===== src/rtl/uart_rx_pkg.sv =====
//------------------------------------------------------------------------------
// Module   : uart_rx_pkg
// Purpose  : Shared encodings for the DZ11 line receiver: character length,
//            parity and stop-bit codes, receiver states and bit-timing loads.
// Ports    : none (package)
// Revision : 1.0 - initial release
//------------------------------------------------------------------------------
`default_nettype none

package uart_rx_pkg;

  localparam logic [1:0] UARTLEN_5    = 2'd0;
  localparam logic [1:0] UARTLEN_6    = 2'd1;
  localparam logic [1:0] UARTLEN_7    = 2'd2;
  localparam logic [1:0] UARTLEN_8    = 2'd3;

  localparam logic [1:0] UARTPAR_NONE = 2'd0;
  localparam logic [1:0] UARTPAR_EVEN = 2'd1;
  localparam logic [1:0] UARTPAR_ODD  = 2'd2;

  localparam logic       UARTSTOP_1   = 1'b0;
  localparam logic       UARTSTOP_2   = 1'b1;

  // Divider loads in brgCLKEN ticks: half a bit to reach mid start bit,
  // then a full bit between successive samples.
  localparam logic [3:0] BRDIV_HALF   = 4'd7;
  localparam logic [3:0] BRDIV_FULL   = 4'd15;

  typedef enum logic [3:0] {
    RX_IDLE   = 4'd0,
    RX_START  = 4'd1,
    RX_BIT0   = 4'd2,
    RX_BIT1   = 4'd3,
    RX_BIT2   = 4'd4,
    RX_BIT3   = 4'd5,
    RX_BIT4   = 4'd6,
    RX_BIT5   = 4'd7,
    RX_BIT6   = 4'd8,
    RX_BIT7   = 4'd9,
    RX_PARITY = 4'd10,
    RX_STOP1  = 4'd11,
    RX_STOP2  = 4'd12,
    RX_DONE   = 4'd13
  } rx_state_e;

  // Index of the last data bit for a given length code (5..8 bits -> 4..7).
  function automatic logic [2:0] last_bit_idx(input logic [1:0] len);
    return {1'b0, len} + 3'd4;
  endfunction

  // Code 3 is a second "none" encoding.
  function automatic logic parity_on(input logic [1:0] par);
    return (par == UARTPAR_EVEN) || (par == UARTPAR_ODD);
  endfunction

endpackage

`default_nettype wire


===== src/rtl/uart_sync.sv =====
//------------------------------------------------------------------------------
// Module   : uart_sync
// Purpose  : SYNC_STAGES-deep flip-flop synchroniser for an asynchronous
//            serial input; presets to 1 (line idle) on reset.
// Ports    : clk, rst (sync, active-high), d (async in), q (synchronised out)
// Params   : SYNC_STAGES (>= 2)
// Revision : 1.0 - initial release
//------------------------------------------------------------------------------
`default_nettype none

module uart_sync #(
  parameter int SYNC_STAGES = 2
) (
  input  logic clk,
  input  logic rst,
  input  logic d,
  output logic q
);

  logic [SYNC_STAGES-1:0] sync_q;
  logic [SYNC_STAGES-1:0] sync_d;

  always_comb begin
    sync_d = {sync_q[SYNC_STAGES-2:0], d};
  end

  // Preset to 1 so a reset never looks like a start bit.
  always_ff @(posedge clk) begin
    if (rst) begin
      sync_q <= '1;
    end else begin
      sync_q <= sync_d;
    end
  end

  assign q = sync_q[SYNC_STAGES-1];

endmodule

`default_nettype wire


===== src/rtl/uart_rx.sv =====
//------------------------------------------------------------------------------
// Module   : uart_rx
// Purpose  : Unbuffered UART receiver (DZ11 receive half). Deserialises one
//            5-8 bit character with optional even/odd parity and 1 or 2 stop
//            bits, sampling mid-bit on a 16x baud clock enable.
// Ports    : clk, rst, clr (sync clear), length[1:0], parity[1:0], stop,
//            brgCLKEN, rxd (async), read -> data[7:0], full, intr, pare,
//            frme, ovre [, brk]
// Params   : SYNC_STAGES - rxd synchroniser depth (>= 2)
// Macro    : UART_RX_BREAK_EN - adds the brk output and break lock-out
// Revision : 1.0 - initial release
//------------------------------------------------------------------------------
`default_nettype none

module uart_rx
  import uart_rx_pkg::*;
#(
  parameter int SYNC_STAGES = 2
) (
  input  logic       clk,
  input  logic       rst,
  input  logic       clr,
  input  logic [1:0] length,
  input  logic [1:0] parity,
  input  logic       stop,
  input  logic       brgCLKEN,
  input  logic       rxd,
  input  logic       read,
  output logic [7:0] data,
  output logic       full,
  output logic       intr,
  output logic       pare,
  output logic       frme,
  output logic       ovre
`ifdef UART_RX_BREAK_EN
  ,
  output logic       brk
`endif
);

  logic sync_rst;
  logic rxs;

  assign sync_rst = rst | clr;

  uart_sync #(.SYNC_STAGES(SYNC_STAGES)) u_sync (
    .clk (clk),
    .rst (sync_rst),
    .d   (rxd),
    .q   (rxs)
  );

  rx_state_e  state_q,   state_d;
  logic [3:0] brdiv_q,   brdiv_d;
  logic [7:0] sr_q,      sr_d;
  logic       par_err_q, par_err_d;
  logic       frm_err_q, frm_err_d;
  logic [7:0] data_q,    data_d;
  logic       full_q,    full_d;
  logic       intr_q,    intr_d;
  logic       pare_q,    pare_d;
  logic       frme_q,    frme_d;
  logic       ovre_q,    ovre_d;
`ifdef UART_RX_BREAK_EN
  logic       par_bit_q, par_bit_d;
  logic       brk_q,     brk_d;
`endif
  logic [2:0] bit_n;

  always_comb begin
    state_d   = state_q;
    brdiv_d   = brdiv_q;
    sr_d      = sr_q;
    par_err_d = par_err_q;
    frm_err_d = frm_err_q;
    data_d    = data_q;
    full_d    = full_q & ~read;
    intr_d    = 1'b0;
    pare_d    = pare_q;
    frme_d    = frme_q;
    ovre_d    = ovre_q;
`ifdef UART_RX_BREAK_EN
    par_bit_d = par_bit_q;
    brk_d     = brk_q;
`endif
    bit_n     = 3'(state_q - RX_BIT0);

    if (state_q == RX_DONE) begin
      // Completion ignores brgCLKEN; a coincident read loses to the new char.
      data_d  = sr_q;
      pare_d  = par_err_q;
      frme_d  = frm_err_q;
      full_d  = 1'b1;
      intr_d  = 1'b1;
      ovre_d  = full_q & ~read;
      state_d = RX_IDLE;
`ifdef UART_RX_BREAK_EN
      if ((sr_q == 8'h00) && !(parity_on(parity) && par_bit_q) && frm_err_q) begin
        brk_d = 1'b1;
      end
`endif
    end else if (brgCLKEN) begin
      if ((state_q != RX_IDLE) && (brdiv_q != 4'd0)) begin
        brdiv_d = brdiv_q - 4'd1;
      end

      case (state_q)
        RX_IDLE: begin
`ifdef UART_RX_BREAK_EN
          // A held break must return high before the receiver re-arms.
          if (rxs) begin
            brk_d = 1'b0;
          end
          if (!rxs && !brk_q) begin
            brdiv_d = BRDIV_HALF;
            state_d = RX_START;
          end
`else
          if (!rxs) begin
            brdiv_d = BRDIV_HALF;
            state_d = RX_START;
          end
`endif
        end

        RX_START: begin
          if (brdiv_q == 4'd0) begin
            if (rxs) begin
              state_d = RX_IDLE;
            end else begin
              brdiv_d   = BRDIV_FULL;
              sr_d      = 8'h00;
              par_err_d = 1'b0;
              state_d   = RX_BIT0;
`ifdef UART_RX_BREAK_EN
              par_bit_d = 1'b0;
`endif
            end
          end
        end

        RX_BIT0, RX_BIT1, RX_BIT2, RX_BIT3,
        RX_BIT4, RX_BIT5, RX_BIT6, RX_BIT7: begin
          if (brdiv_q == 4'd0) begin
            sr_d[bit_n] = rxs;
            brdiv_d     = BRDIV_FULL;
            if (bit_n == last_bit_idx(length)) begin
              state_d = parity_on(parity) ? RX_PARITY : RX_STOP1;
            end else begin
              state_d = rx_state_e'(state_q + 4'd1);
            end
          end
        end

        RX_PARITY: begin
          if (brdiv_q == 4'd0) begin
            // Unused upper bits of sr_q are zero, so the reduction covers
            // exactly the received data bits.
            par_err_d = ((^sr_q) ^ rxs) != (parity == UARTPAR_ODD);
            brdiv_d   = BRDIV_FULL;
            state_d   = RX_STOP1;
`ifdef UART_RX_BREAK_EN
            par_bit_d = rxs;
`endif
          end
        end

        RX_STOP1: begin
          if (brdiv_q == 4'd0) begin
            frm_err_d = ~rxs;
            brdiv_d   = BRDIV_FULL;
            state_d   = (stop == UARTSTOP_2) ? RX_STOP2 : RX_DONE;
          end
        end

        RX_STOP2: begin
          if (brdiv_q == 4'd0) begin
            state_d = RX_DONE;
          end
        end

        default: begin
          state_d = RX_IDLE;
        end
      endcase
    end
  end

  always_ff @(posedge clk) begin
    if (rst || clr) begin
      state_q   <= RX_IDLE;
      brdiv_q   <= 4'd0;
      sr_q      <= 8'h00;
      par_err_q <= 1'b0;
      frm_err_q <= 1'b0;
      data_q    <= 8'h00;
      full_q    <= 1'b0;
      intr_q    <= 1'b0;
      pare_q    <= 1'b0;
      frme_q    <= 1'b0;
      ovre_q    <= 1'b0;
`ifdef UART_RX_BREAK_EN
      par_bit_q <= 1'b0;
      brk_q     <= 1'b0;
`endif
    end else begin
      state_q   <= state_d;
      brdiv_q   <= brdiv_d;
      sr_q      <= sr_d;
      par_err_q <= par_err_d;
      frm_err_q <= frm_err_d;
      data_q    <= data_d;
      full_q    <= full_d;
      intr_q    <= intr_d;
      pare_q    <= pare_d;
      frme_q    <= frme_d;
      ovre_q    <= ovre_d;
`ifdef UART_RX_BREAK_EN
      par_bit_q <= par_bit_d;
      brk_q     <= brk_d;
`endif
    end
  end

  assign data = data_q;
  assign full = full_q;
  assign intr = intr_q;
  assign pare = pare_q;
  assign frme = frme_q;
  assign ovre = ovre_q;
`ifdef UART_RX_BREAK_EN
  assign brk  = brk_q;
`endif

endmodule

`default_nettype wire


===== config.mk =====
export PLATFORM = ihp-sg13g2
export DESIGN_NAME = uart_rx
export DESIGN_NICKNAME = d
export VERILOG_FILES = /design/src/rtl/uart_rx_pkg.sv /design/src/rtl/uart_sync.sv /design/src/rtl/uart_rx.sv
export SDC_FILE = /design/constraint.sdc
export NUM_CORES = 1
export LEC_CHECK = 0
export ABC_AREA = 1
export BUFFER_PORTS_ARGS = -buffer_cell sg13g2_buf_2
export CAP_MARGIN = 20
export CORE_MARGIN = 20
export CORE_UTILIZATION = 30
export DETAILED_ROUTE_END_ITERATION = 12
export GPL_ROUTABILITY_DRIVEN = 0
export PLACE_DENSITY = 0.5
export SLEW_MARGIN = 20
export SYNTH_ARGS = -nofsm -noshare
export SYNTH_HDL_FRONTEND = slang
export SYNTH_SLANG_ARGS = --single-unit

===== constraint.sdc =====
create_clock -name clk -period 2.31 [get_ports clk]
set_input_delay 0 -clock clk [delete_from_list [all_inputs] [get_ports clk]]
set_output_delay 0 -clock clk [all_outputs]
set_load 0.02 [all_outputs]

* Yosys cells after proc, flatten, opt, wreduce, memory -nomap -nowiden
Cells that the tools add are included.
Storage, ports and cells: register bits after elaboration 33, latch bits 0, RAM bits 0, ROM bits 0, input port bits 11, logic and storage cells 97, memories kept 0
Operators by class: add/subtract/negate cells 4, $mul 0, div/mod/pow operators 0, order comparisons 2, eq/ne operators 24, shift-type cells 0, mux-type cells 30, bitwise gates (word level) 6, reduce and logical (&&, ||, !) cells 19
Operators by type and width (count):
- 2-to-1 mux 4 bit | 12
- == test 4 bit, second input constant | 6
- 2-to-1 mux 8 bit | 3
- one-hot mux 4 bit (6 select lines) | 1
- == test 4 x 3 -> 1 bit, second input constant | 4
- one-hot mux 8 bit (2 select lines) | 1
- inequality test 2 bit, second input constant | 7
- one-hot mux 4 bit (3 select lines) | 1
- AND reduction 6 bit | 2
- OR reduction 10 bit | 1
- bitwise mux 8 bit | 1
- == test 4 x 2 -> 1 bit, second input constant | 2
- zero test 4 bit | 2
- 2-to-1 mux 1 bit | 8
- nonzero test 4 bit | 2
- OR reduction 8 bit | 1
- parity 8 bit | 1
- AND reduction 7 bit | 1
- adder 4 x 1 -> 4 bit, second input constant | 1
- == test 4 x 1 -> 1 bit, second input constant | 1
- less-than comparator 3 x 4 -> 1 bit, second input constant | 1
- AND reduction 4 bit | 1
- nonzero test 2 bit | 2
- subtractor 4 x 1 -> 4 bit, second input constant | 1
- 18 further kinds | 22

* Logic depth before layout (Yosys ltp)
Gate-level depths: netlist of run 1.
depth after elaboration 8, mapped depth 13

* Cells and area by module
From an unflattened synthesis of run 1, not the netlist that was laid out.
Second synthesis, totals: cell total of the unflattened synthesis 274, area total of the unflattened synthesis 3661.5 µm²
Modules (own cells, without submodules):
- uart_rx | instances 1, cells an instance 266, area an instance 3509.0 µm²
- uart_sync | instances 1, cells an instance 8, area an instance 152.4 µm²

* Worst setup path before layout of run 1
Ideal clock, no wire load.
kind register to register, start register brdiv_q[1], end register sr_q[0], setup time 0.123 ns, arrival time 0.920 ns, data required time 2.187 ns, slack 1.267 ns, stages on the path, launching flop included 8, cell sequence dfrbpq_1 -> nor3_2 -> nand2_2 -> inv_2 -> nand2_2 -> nor4_2 -> nand2_1 -> a21oi_1
Between the ends: word-level cells in the longest chain between the ends 3
Ends and longest elaborated chain:
- start, declared | line uart_rx.sv:54 | logic [3:0] brdiv_q, brdiv_d;
- start signal, assigned | line uart_rx.sv:208 | brdiv_q <= brdiv_d;
- zero test 4 bit * | line uart_rx.sv:127, uart_rx.sv:144
- inequality test 2 bit (no source line)
- AND reduction 6 bit (no source line) *
- end signal, assigned | line uart_rx.sv:209 | sr_q <= sr_d;
- end, declared | line uart_rx.sv:55 | logic [7:0] sr_q, sr_d;
Mark *: on every way between the ends. The rest lies on a longest branch, timed or not. A chain may end at the register's enable or synchronous reset.

* Final worst setup path of run 1
start register state_q[1], end register state_q[0]
Between the ends: word-level cells in the longest chain between the ends 5
Ends and longest elaborated chain:
- start, declared | line uart_rx.sv:53 | rx_state_e state_q, state_d;
- start signal, assigned | line uart_rx.sv:207 | state_q <= state_d;
- subtractor 3 x 2 -> 3 bit | line uart_rx.sv:86 | bit_n = 3'(state_q - RX_BIT0);
- == test 3 bit | line uart_rx.sv:147 | if (bit_n == last_bit_idx(length)) begin
- 2-to-1 mux 4 bit | line uart_rx.sv:147
- 2-to-1 mux 4 bit | line uart_rx.sv:144 | if (brdiv_q == 4'd0) begin
- one-hot mux 4 bit (6 select lines) | line uart_rx.sv:107 | case (state_q)
Parallel ways exist; a longest one is shown, timed or not. The select of a mux whose other input is x is not followed.

==> results by group, run 1 <==
Yosys
  – Post-Syn Instances: around 270
  – Yosys reg bits: 33
  – Distinct cells, synth: 26
  – Synthesis Warnings: 1
  – Synth Cell Area: 0.00368 mm²
  – Post-synthesis sequential area ratio: 0.439
  – Average footprint of a synthesized cell: approximately 14 µm²

Power and ir drop
  – Gate power share: 0.040
  – Net switching power: between 0.00015 and 0.0002 W
  – Part of the power in registers: 0.688
  – Pwr dens: ~260 mW/mm²
  – Peak VDD IR: roughly 0.0032 V
  – Switching Share: 0.163
  – Leakage: between 400 and 500 nW
  – Clock Power Share: 0.272
  – P_int: ~0.00094 W

Place
  – IO buf count: 23
  – Cell count after placement: ~330
  – Placement-stage worst setup slack: ~0.90 ns
  – Post-DP HPWL: between 5000 and 6000 µm

Critical path
  – Worst Setup Start Kind: flop
  – Crit end category: flop
  – CP Class: flop to flop
  – Slowest-stage cell, CP: dfrbpq_1
  – Worst path top cell family by delay: simple AND/OR/NAND/NOR gates
  – Critical Path AT: between 1.5 and 2 ns
  – Critical path data required time: 2.43 ns
  – CP bufs+invs: 2
  – Critical-path maximum fanout: 8
  – Critical Path Max Stage Delay: roughly 0.19 ns
  – CP cell instances: buf_1, nor2_2, nand2_2, nand2_2, inv_1, nor2_2, nand2_1, a21oi_2, nand2_1, nand2_1, nor2_1
  – Crit-path most repeated cell: nand2_1

Detailed routing
  – DR WL/cell: ~19 µm
  – Via density: between 5 and 6
  – DRC: 0
  – Antenna Nets Post-Route: 0
  – Initial DRC Count: 66
  – DR pass1 iterations: 4
  – DR vias: roughly 1700
  – Routed Wire Length: 6380 µm

Clocking
  – Reg clk slew, reported paths: about 0.05 ns
  – CTS Sinks: 33
  – Clk buf depth: 2
  – Post-CTS sizing: 0
  – Clock Latency Late Sink: approximately 0.23 ns
  – H-tree depth: 3
  – TritonCTS buffer count: 9
  – CTS tree: done
  – Root Driver: buf_4

Global routing
  – First-pass GRT wire length: roughly 10000 µm
  – Gr ovfl total: 0
  – Pin count of the biggest net entering global routing: 9
  – Initial antenna violation count: 0
  – GRT Resource Usage Total: 0.0412
  – Vias in the first global route: 1778

STA
  – PnR worst setup slack: just over 0.9 ns
  – Setup Skew: roughly 0.0083 ns
  – Max Fclk: just over 700 MHz
  – Final Critical Period: between 1 and 1.5 ns
  – Setup violators final: 0
  – Tightest Pin Transition: roughly 0.36 ns
  – Max Slew Vio Count: 0
  – Final Cycle Share: 0.602
  – Max-fanout violation count: 0
  – Max_slew headroom: 0.856
  – Unrepaired setup endpoints after global routing: false
  – Final Hold Fails: 0
  – Setup TNS: 0 ns

Floorplanning
  – Initial Util: 0.315
  – Core area: 0.0117 mm²
  – I/O Pins: 24
  – Num tapcells: 0
  – DIE HEIGHT: roughly 150 µm
  – Overall die width: 151 µm
  – Floorplan row count: 28
  – Full die area: about 0.023 mm²

Layout
  – Diode count: 0
  – # nets final: 350
  – Layout area overhead: 16.5%
  – Fillers: approximately 800
  – Layout cell share with drive strength beyond 1: 0.145
  – Final non-filler cell total: about 340

Flow run
  – Max-Cap Viols: 0

Outcome
  – Status: completed

Worst hold path
  – HP Class: primary input to flop
metrics by stage:
stage	hold WS [ns]	utilization	power (W)	area (µm²)
6_report	0.0364	0.367	0.00112	4290
3_5_place_dp	0.166	0.348	0.000822	4070
2_1_floorplan	0.0968	-	0.000809	3910
3_3_place_gp	0.161	0.348	0.000822	4070
4_1_cts	0.0241	0.367	0.00113	4290
5_1_grt	0.0379	0.367	0.00116	4290
per-layer routing:
layer   part of all wire  vias to the layer above  routed length (µm)  track usage
Metal1                 -                      994                   -            -
Metal2              0.55                      732                3540        0.101
Metal5                 0                        -                   0            0
Metal4            0.0077                        0                  49            0
Metal3              0.44                       14                2790       0.0676
flip-flops by register name, summed over array words and instances (netlist names):
register       cells
data               8
sr_q               8
brdiv_q            4
state_q            4
u_sync.sync_q      2
frm_err_q          1
frme               1
full               1
intr               1
ovre               1
par_err_q          1
pare               1
layout by cell type, fill, tap and decap left out:
cell	instances
nor3_1	8
nand2_2	6
nor4_2	1
xor2_1	2
dlygate4sd3_1	3
tiehi	33
nand2b_1	14
dfrbpq_1	33
buf_1	8
nand2_1	60
inv_1	37
buf_2	23
buf_4	9
a21oi_2	1
a21oi_1	23
inv_4	1
xnor2_1	11
nor2_2	3
nor3_2	3
o21ai_1	18
nand4_1	1
nor2b_1	5
nand3_1	18
a21o_1	1
nor2_1	19
inv_2	3
timing repair:
action | in CTS | in global routing
hold buffers | 3 | 0
endpoints found under the setup margin | 0 | 0
setup buffers | 0 | 0
endpoints found under the hold margin | 3 | 0
worst paths after layout:
check / from / to / slack [ns] / cells past startpoint
setup reg to reg: state_q[1]$_SDFFE_PP0P_ / state_q[0]$_SDFFE_PP0P_ / 0.92 / 11
hold / removal: clr / u_sync.sync_q[0]$_SDFF_PP1_ / 0.04 / 3
setup / recovery: state_q[1]$_SDFFE_PP0P_ / state_q[0]$_SDFFE_PP0P_ / 0.92 / 11
hold reg to reg: u_sync.sync_q[0]$_SDFF_PP1_ / u_sync.sync_q[1]$_SDFF_PP1_ / 0.28 / 1
power by group through the flow:
stage               clock network, W   logic, W  registers (W)
global route                0.000343  0.0000516       0.000770
CTS                         0.000318  0.0000449       0.000770
finish                      0.000305  0.0000449       0.000771
floorplan                          0  0.0000293       0.000780
global placement                   0  0.0000421       0.000780
detailed placement                 0  0.0000418       0.000780
cells by family (layout without fill, tap and decap cells):
kind of cell / count (synthesis) / count (layout) / share of synthesized area
and+or+nand+nor: 138 / 138 / 0.316
buffers and inverters: 41 / 84 / 0.0833
AOI/OAI and AO/OA: 43 / 43 / 0.108
other: 1 / 33 / 0.00197
DFF: 33 / 33 / 0.439
xor gates and xnor gates: 13 / 13 / 0.0513
worst reg2reg max path: cells and delay by family, from the launching register on:
kind	cells	stage delay (ns)
and+or+nand+nor	8	0.72
DFF	1	0.19
buffers and inverters	2	0.24
AOI/OAI and AO/OA	1	0.13
final cells by class:
cell class,instances,area [µm²],share of cell area
Tie cell,33,240,0.0559
Inverter,34,196,0.0457
Clock buffer,9,131,0.0305
Clock inverter,7,38.1,0.00889
Timing Repair Buffer,34,316,0.0737
Sequential cell,33,1620,0.377
Multi-Input combinational cell,194,1750,0.408
cell usage after synthesis, drive strengths merged:
cell,number,area (µm²)
o21ai,18,163
xor2,2,29.0
nor4,1,21.8
nor2b,5,45.4
inv,34,196
buf,7,111
nor3,11,122
a21o,1,12.7
dfrbpq,33,1620
nand4,1,10.9
a21oi,24,223
nand3,18,163
tiehi,1,7.26
nand2,66,501
nand2b,14,127
nor2,22,171
xnor2,11,160
Note: power is estimated with default switching activity, not from simulation.
==> run 2, diff against run 1 <==
ABC_AREA = 0   (was 1)
PLACE_DENSITY = 0.51   (was 0.5)
clock period = 1.2 ns   (was 2.31 ns; I/O delays follow)
==> run 2 against run 1 <==
Net effect:
- total power is 91% higher
- global-route usage rose by 0.73 points
- register-to-register slack got worse by 0.85 ns
- sequential share of layout area down 2.6 points
- worst setup slack lost 0.85 ns
- maximum frequency increased by 23%
- cell count is 3.5% higher
- critical endpoint is now sr_q[5]$_SDFFE_PP0P_
- clock skew decreased by 0.0024 ns
==> results by group, run 2 <==
Floorplanning
  – I/O Pins: 24 (unchanged)
  – DIE HEIGHT: 150 µm (was 151 µm)
  – Initial Util: 0.312 (was 0.315)
  – Full die area: 0.0224 mm² (was 0.0227 mm²)
  – Core area: 0.0115 mm² (was 0.0117 mm²)
  – Num tapcells: 0 (unchanged)
  – Floorplan row count: 28 (unchanged)
  – Overall die width: 150 µm (was 151 µm)

Global routing
  – GRT Resource Usage Total: 0.0486 (was 0.0412)
  – Pin count of the biggest net entering global routing: 9 (unchanged)
  – Vias in the first global route: 2029 (was 1778)
  – Gr ovfl total: 0 (unchanged)
  – First-pass GRT wire length: 11900 µm (was 10200 µm)
  – Initial antenna violation count: 0 (unchanged)

Critical path
  – Critical path data required time: 1.30 ns (was 2.43 ns)
  – Worst Setup Start Kind: flop (unchanged)
  – Slowest-stage cell, CP: or4_1 (was dfrbpq_1)
  – Critical Path Max Stage Delay: 0.30 ns (was 0.19 ns)
  – Critical Path AT: 1.23 ns (was 1.51 ns)
  – CP Class: flop to flop (unchanged)
  – Critical-path maximum fanout: 6 (was 8)
  – Crit end category: flop (unchanged)
  – CP cell instances: or4_1, nor4_2, buf_2, a21oi_1, nand2b_1 (was buf_1, nor2_2, nand2_2, nand2_2, inv_1, nor2_2, nand2_1, a21oi_2, nand2_1, nand2_1, nor2_1)

Layout
  – Diode count: 0 (unchanged)
  – Most frequent cells in the layout: nand2_1 (42), buf_1 (39), buf_2 (37), tiehi (33), dfrbpq_1 (30) (was nand2_1 (60), inv_1 (37), dfrbpq_1 (33), tiehi (33))
  – Final non-filler cell total: 356 (was 344)
  – Layout area overhead: 28.3% (was 16.5%)
  – Core Util, Final: 0.400 (was 0.367)
  – Layout cell share with drive strength beyond 1: 0.180 (was 0.145)
  – Most common cell after layout, fill and taps aside: nand2_1 (unchanged)
  – # nets final: 362 (was 350)

Detailed routing
  – DRT Metal2 WL: 4010 µm (was 3540 µm)
  – WL Metal3: 3210 µm (was 2790 µm)
  – DR WL/cell: 20.8 µm (was 18.5 µm)
  – DR pass1 iterations: 4 (unchanged)
  – DRC: 0 (unchanged)
  – Metal4 routed WL: 141 µm (was 49 µm)
  – DR vias: 1882 (was 1740)
  – Initial DRC Count: 94 (was 66)
  – Via density: 5.29 (was 5.06)
  – Antenna Nets Post-Route: 0 (unchanged)
  – Routed Wire Length: 7400 µm (was 6380 µm)

Yosys
  – Largest area contributor in the netlist: dfrbpq_1 (unchanged)
  – Most used DFF post-synth: dfrbpq_1 (unchanged)
  – Post-synthesis sequential area ratio: 0.449 (was 0.439)
  – Synthesis Warnings: 1 (unchanged)
  – Yosys reg bits: 33 (unchanged)
  – Synth Cell Area: 0.00360 mm² (was 0.00368 mm²)
  – Distinct cells, synth: 31 (was 26)
  – Average footprint of a synthesized cell: 15.1 µm² (was 13.7 µm²)
  – Post-Syn Instances: 239 (was 269)
  – Most instantiated cells after synthesis: nand2_1 (43), dfrbpq_1 (33), a21oi_1 (29) (was nand2_1 (60), dfrbpq_1 (33), inv_1 (30))
  – Top cells by area, synth: dfrbpq_1 (45%), nand2_1 (8.7%), a21oi_1 (7.3%) (was dfrbpq_1 (44%), nand2_1 (12%), a21oi_1 (5.7%))
  – Most common cell in the netlist: nand2_1 (unchanged)
  – Area fraction of the dominant cell type after synthesis: 0.449 (was 0.439)

Clocking
  – Clk buf depth: 2 (unchanged)
  – CTS Sinks: 33 (unchanged)
  – Reg clk slew, reported paths: 0.04 ns (was 0.05 ns)
  – Clock Latency Late Sink: 0.23 ns (about the same)
  – TritonCTS buffer count: 9 (unchanged)
  – H-tree depth: 3 (unchanged)
  – CTS tree: done (unchanged)
  – Root Driver: buf_4 (unchanged)

STA
  – Max Slew Vio Count: 0 (unchanged)
  – Final Hold Fails: 0 (unchanged)
  – Final Cycle Share: 0.943 (was 0.602)
  – Max-fanout violation count: 0 (unchanged)
  – Setup Skew: 0.00587 ns (was 0.00829 ns)
  – Max_slew headroom: 0.889 (was 0.856)
  – Setup violators final: 0 (unchanged)
  – Unrepaired setup endpoints after global routing: true (was false)
  – Tightest Pin Transition: 0.279 ns (was 0.361 ns)
  – Max Fclk: 884 MHz (was 719 MHz)
  – Final Critical Period: 1.13 ns (was 1.39 ns)
  – PnR worst setup slack: 0.0689 ns (was 0.920 ns)

Power and ir drop
  – Leakage: 442 nW (was 467 nW)
  – Pwr dens: 465 mW/mm² (was 262 mW/mm²)
  – Peak VDD IR: 0.00517 V (was 0.00323 V)

Worst hold path
  – HP Class: primary input to flop (unchanged)

Place
  – Placement-stage worst setup slack: -0.0197 ns (was 0.901 ns)
  – IO buf count: 23 (unchanged)
  – Cell count after placement: 334 (was 325)
  – Post-DP HPWL: 5860 µm (was 5050 µm)

Outcome
  – Status: completed (unchanged)

Flow run
  – Max-Cap Viols: 0 (unchanged)
-- run 2: timing repair --
action	in CTS	in global routing
hold buffers	5	0
endpoints found under the setup margin	2	23
cloned	0	0
setup buffers	0	1
resized for setup	3	15
pin swaps	0	2
endpoints found under the hold margin	3	0
-- run 2: report_power, final --
group | internal (W) | switching, W | total [W]
registers | 0.00148 | 0.00000101 | 0.00148
clock network | 0.000292 | 0.000290 | 0.000582
logic | 0.0000367 | 0.0000463 | 0.0000831
total | 0.00181 | 0.000337 | 0.00215
-- run 2: cell type report --
class | count | area [µm²]
sequential | 33 | 1620
tie | 33 | 240
clock buffer | 9 | 131
timing repair buffer | 82 | 724
inverter | 7 | 41.7
multi-input combinational | 185 | 1820
fill | 776 | 6920
clock inverter | 7 | 38.1
-- run 2: through the flow --
stage               instance area (µm²)  TNS [ns]  total power, W  hold slack, ns
floorplan                          3830         0         0.00154          0.0968
global placement                   4290  -0.00421         0.00157           0.160
detailed placement                 4290   -0.0197         0.00157           0.164
CTS                                4550         0         0.00217          0.0125
global route                       4620   -0.0362         0.00223          0.0172
finish                             4620         0         0.00215          0.0130
-- run 2: worst paths after layout --
| check | from | to | slack, ns | depth (start not counted) |
|---|---|---|---|---|
| worst max-delay path | brdiv_q[3]$_SDFFE_PP0P_ | sr_q[5]$_SDFFE_PP0P_ | 0.07 | 5 |
| worst min-delay path | rst | ovre$_SDFFE_PP0P_ | 0.01 | 3 |
| worst max register to register | brdiv_q[3]$_SDFFE_PP0P_ | sr_q[5]$_SDFFE_PP0P_ | 0.07 | 5 |
| worst min register to register | u_sync.sync_q[0]$_SDFF_PP1_ | u_sync.sync_q[1]$_SDFF_PP1_ | 0.27 | 1 |
-- run 2: layer usage --
metal   part of all wire  track usage
Metal5            0.0068            0
Metal4             0.019      0.00168
Metal2              0.54        0.118
Metal3              0.43       0.0796
-- run 2: cells by family (layout without fill, tap and decap cells) --
logic type      count (synthesis)  count (layout)  share of synthesized area
mux                             2               2                     0.0101
buf+inv                        20             105                     0.0519
simple gates                  112             112                      0.275
flops                          33              33                      0.449
xor+xnor                       12              12                     0.0484
compound gates                 59              59                      0.163
other cells                     1              33                    0.00202
-- run 2: critical path, delay by kind of cell, from the launching register on --
family | cells | cell delay (ns)
buffers and inverters | 1 | 0.15
DFF | 1 | 0.21
AOI/OAI and AO/OA | 1 | 0.08
and+or+nand+nor | 3 | 0.57
==> run 3, diff against run 2 <==
CAP_MARGIN = not set   (was 20)
SYNTH_HIERARCHICAL = 1   (was not set)
==> run 3 against run 2 <==
Net effect:
- total power shrank 0.41%
- first-iteration DRC count up 18%
- worst setup slack lost 0.054 ns
- design area increased by 0.16%
- count of clock-buffer cells in the layout stayed put
- via count shrank 0.80%
- register-to-register slack worse by 0.05 ns
==> results by group, run 3 <==
Outcome
  – Status: completed (unchanged)

Critical path
  – Critical-path maximum fanout: 6 (unchanged)
  – Critical path data required time: 1.30 ns (about the same)
  – Worst Setup Start Kind: flop (unchanged)
  – Slowest-stage cell, CP: or4_1 (unchanged)
  – CP cell instances: or4_1, buf_4, buf_1, nor4_2, buf_2, nor2b_2, o21ai_1 (was or4_1, nor4_2, buf_2, a21oi_1, nand2b_1)
  – Crit end category: flop (unchanged)
  – Critical Path Max Stage Delay: 0.23 ns (was 0.30 ns)
  – Critical Path AT: 1.29 ns (was 1.23 ns)
  – CP Class: flop to flop (unchanged)

Yosys
  – Synth Cell Area: 0.00361 mm² (was 0.00360 mm²)
  – Distinct cells, synth: 27 (was 31)
  – Largest area contributor in the netlist: dfrbpq_1 (unchanged)
  – Most common cell in the netlist: nand2_1 (unchanged)
  – Most used DFF post-synth: dfrbpq_1 (unchanged)
  – Top cells by area, synth: dfrbpq_1 (45%), nand2_1 (8.4%), a21oi_1 (7.3%) (was dfrbpq_1 (45%), nand2_1 (8.7%), a21oi_1 (7.3%))
  – Average footprint of a synthesized cell: 15.0 µm² (was 15.1 µm²)
  – Yosys reg bits: 33 (unchanged)
  – Post-synthesis sequential area ratio: 0.448 (was 0.449)
  – Area fraction of the dominant cell type after synthesis: 0.448 (was 0.449)
  – Most instantiated cells after synthesis: nand2_1 (42), dfrbpq_1 (33), a21oi_1 (29) (was nand2_1 (43), dfrbpq_1 (33), a21oi_1 (29))
  – Synthesis Warnings: 4 (was 1)
  – Post-Syn Instances: 240 (was 239)

Layout
  – Layout area overhead: 28.1% (was 28.3%)
  – Final non-filler cell total: 352 (was 356)
  – Core Util, Final: 0.399 (was 0.400)
  – Register area: 0.00162 mm² (about the same)
  – Layout cell share with drive strength beyond 1: 0.165 (was 0.180)
  – Fillers: 790 (was 776)
  – # nets final: 358 (was 362)
  – Most frequent cells in the layout: nand2_1 (42), buf_1 (39), tiehi (33), a21oi_1 (29), dfrbpq_1 (29) (was nand2_1 (42), buf_1 (39), buf_2 (37), tiehi (33), dfrbpq_1 (30))
  – Most common cell after layout, fill and taps aside: nand2_1 (unchanged)
  – Cell area after layout: 0.00462 mm² (about the same)
  – Diode count: 0 (unchanged)
  – Multi-input gate area: 0.00180 mm² (was 0.00182 mm²)

STA
  – Final Critical Period: 1.19 ns (was 1.13 ns)
  – Max-fanout violation count: 0 (unchanged)
  – Unrepaired setup endpoints after global routing: true (unchanged)
  – Setup Skew: 0.00743 ns (was 0.00587 ns)
  – Max_slew headroom: 0.905 (was 0.889)
  – Tightest Pin Transition: 0.237 ns (was 0.279 ns)
  – Max Slew Vio Count: 0 (unchanged)
  – Max Fclk: 844 MHz (was 884 MHz)
  – Setup violators final: 0 (unchanged)
  – Final Hold Fails: 0 (unchanged)
  – Final Cycle Share: 0.988 (was 0.943)
  – Setup TNS: 0 ns (unchanged)

Floorplanning
  – DIE HEIGHT: 150 µm (about the same)
  – Overall die width: 150 µm (about the same)
  – Core area: 0.0116 mm² (was 0.0115 mm²)
  – Initial Util: 0.312 (about the same)
  – I/O Pins: 24 (unchanged)
  – Floorplan row count: 28 (unchanged)
  – Full die area: 0.0224 mm² (about the same)
  – Num tapcells: 0 (unchanged)

Detailed routing
  – Initial DRC Count: 111 (was 94)
  – Antenna Nets Post-Route: 0 (unchanged)
  – DR vias: 1867 (was 1882)
  – DR WL/cell: 20.4 µm (was 20.8 µm)
  – DRC: 0 (unchanged)
  – Routed Wire Length: 7190 µm (was 7400 µm)
  – Via density: 5.30 (was 5.29)
  – DR pass1 iterations: 4 (unchanged)

Place
  – Cell count after placement: 326 (was 334)
  – Area after DPL: 0.00430 mm² (was 0.00429 mm²)
  – IO buf count: 23 (unchanged)
  – Post-DP HPWL: 5600 µm (was 5860 µm)

Global routing
  – Gr ovfl total: 0 (unchanged)
  – Initial antenna violation count: 0 (unchanged)
  – Vias in the first global route: 1913 (was 2029)
  – GRT Resource Usage Total: 0.0453 (was 0.0486)
  – Pin count of the biggest net entering global routing: 9 (unchanged)
  – First-pass GRT wire length: 11200 µm (was 11900 µm)

Clocking
  – Root Driver: buf_4 (unchanged)
  – Clock Latency Late Sink: 0.23 ns (about the same)
  – CTS tree: done (unchanged)
  – TritonCTS buffer count: 9 (unchanged)
  – Reg clk slew, reported paths: 0.05 ns (was 0.04 ns)
  – Clk buf depth: 2 (unchanged)
  – H-tree depth: 3 (unchanged)
  – CTS Sinks: 33 (unchanged)

Power and ir drop
  – P_int: 0.00180 W (was 0.00181 W)
  – Clock Power Share: 0.270 (was 0.271)
  – Gate power share: 0.037 (was 0.039)
  – Power after layout: 0.00214 W (was 0.00215 W)
  – Pwr dens: 462 mW/mm² (was 465 mW/mm²)
  – Net switching power: 0.000332 W (was 0.000337 W)
  – Part of the power in registers: 0.693 (was 0.690)
  – Peak VDD IR: 0.00650 V (was 0.00517 V)
  – Leakage: 443 nW (was 442 nW)
  – Switching Share: 0.155 (was 0.157)

Worst hold path
  – HP Class: primary input to flop (unchanged)

Flow run
  – Max-Cap Viols: 0 (unchanged)
run 3: cell types whose count changed in the layout (fill, tap and decap cells not counted), moves of 3 or more:
cell,previous run,this run
a21o_1,7,10
and2_1,3,6
buf_2,37,28
buf_4,9,14
buf_8,1,4
dlygate4sd3_1,5,2
inv_1,12,15
nor2_2,3,0
o21ai_1,18,15
run 3: routing by layer:
metal | track usage | wire length (µm) | share of wire | vias to the layer above
Metal1 | - | - | - | 1038
Metal2 | 0.104 | 3750 | 0.52 | 807
Metal3 | 0.0795 | 3300 | 0.46 | 22
Metal4 | 0 | 139 | 0.019 | 0
Metal5 | 0 | 0 | 0 | -
run 3: cell families (layout without fill, tap and decap cells):
family | Yosys count | count (layout) | share of synthesized area
flip-flops | 33 | 33 | 0.448
multiplexers | 4 | 4 | 0.0201
AND/OR/NAND/NOR | 108 | 108 | 0.262
XOR/XNOR | 11 | 11 | 0.0442
other | 2 | 33 | 0.00402
buffers and inverters | 22 | 103 | 0.0533
AO/OA/AOI/OAI | 60 | 60 | 0.168
run 3: layout make-up:
class,instances,share of cell area
Clock buffer,9,0.0283
Clock inverter,7,0.00824
Inverter,9,0.0110
Multi-Input combinational cell,183,0.390
Sequential cell,33,0.351
Tie cell,33,0.0518
Timing Repair Buffer,78,0.159
run 3: critical path: cells and delay by family, from the launching register on:
family,cells,cell delay [ns]
simple gates,3,0.47
compound gates,1,0.08
flops,1,0.19
buf+inv,3,0.31
run 3: worst paths after layout:
check / startpoint / endpoint / slack [ns] / cells after the start
setup reg to reg: brdiv_q[0]$_SDFFE_PP0P_ / sr_q[4]$_SDFFE_PP0P_ / 0.01 / 7
setup / recovery: brdiv_q[0]$_SDFFE_PP0P_ / sr_q[4]$_SDFFE_PP0P_ / 0.01 / 7
hold reg to reg: u_sync/sync_q[0]$_SDFF_PP1_ / u_sync/sync_q[1]$_SDFF_PP1_ / 0.29 / 1
hold / removal: length[0] / state_q[1]$_SDFFE_PP0P_ / 0.07 / 4
run 3: power by group through the flow:
stage	clock, W	sequential (W)	combinational [W]
6_report	0.000577	0.00148	0.0000787
5_1_grt	0.000665	0.00148	0.0000887
4_1_cts	0.000610	0.00148	0.0000752
3_5_place_dp	0	0.00150	0.0000706
3_3_place_gp	0	0.00150	0.0000708
2_1_floorplan	0	0.00150	0.0000421
run 3: repair_timing:
item	in CTS	in global routing
endpoints found under the hold margin	2	0
cloned	0	0
endpoints found under the setup margin	3	19
resized for setup	2	9
setup buffers	0	8
hold buffers	2	0
pin swaps	2	5
run 3: per-stage QoR:
stage / hold WS [ns] / worst slack (ns)
after global routing: 0.0577 / -0.0609
after CTS: 0.0522 / 0.000881
after detailed placement: 0.174 / 0.00245
final: 0.0677 / 0.0149
after floorplan: 0.109 / 0.0688
after global placement: 0.170 / -0.00337
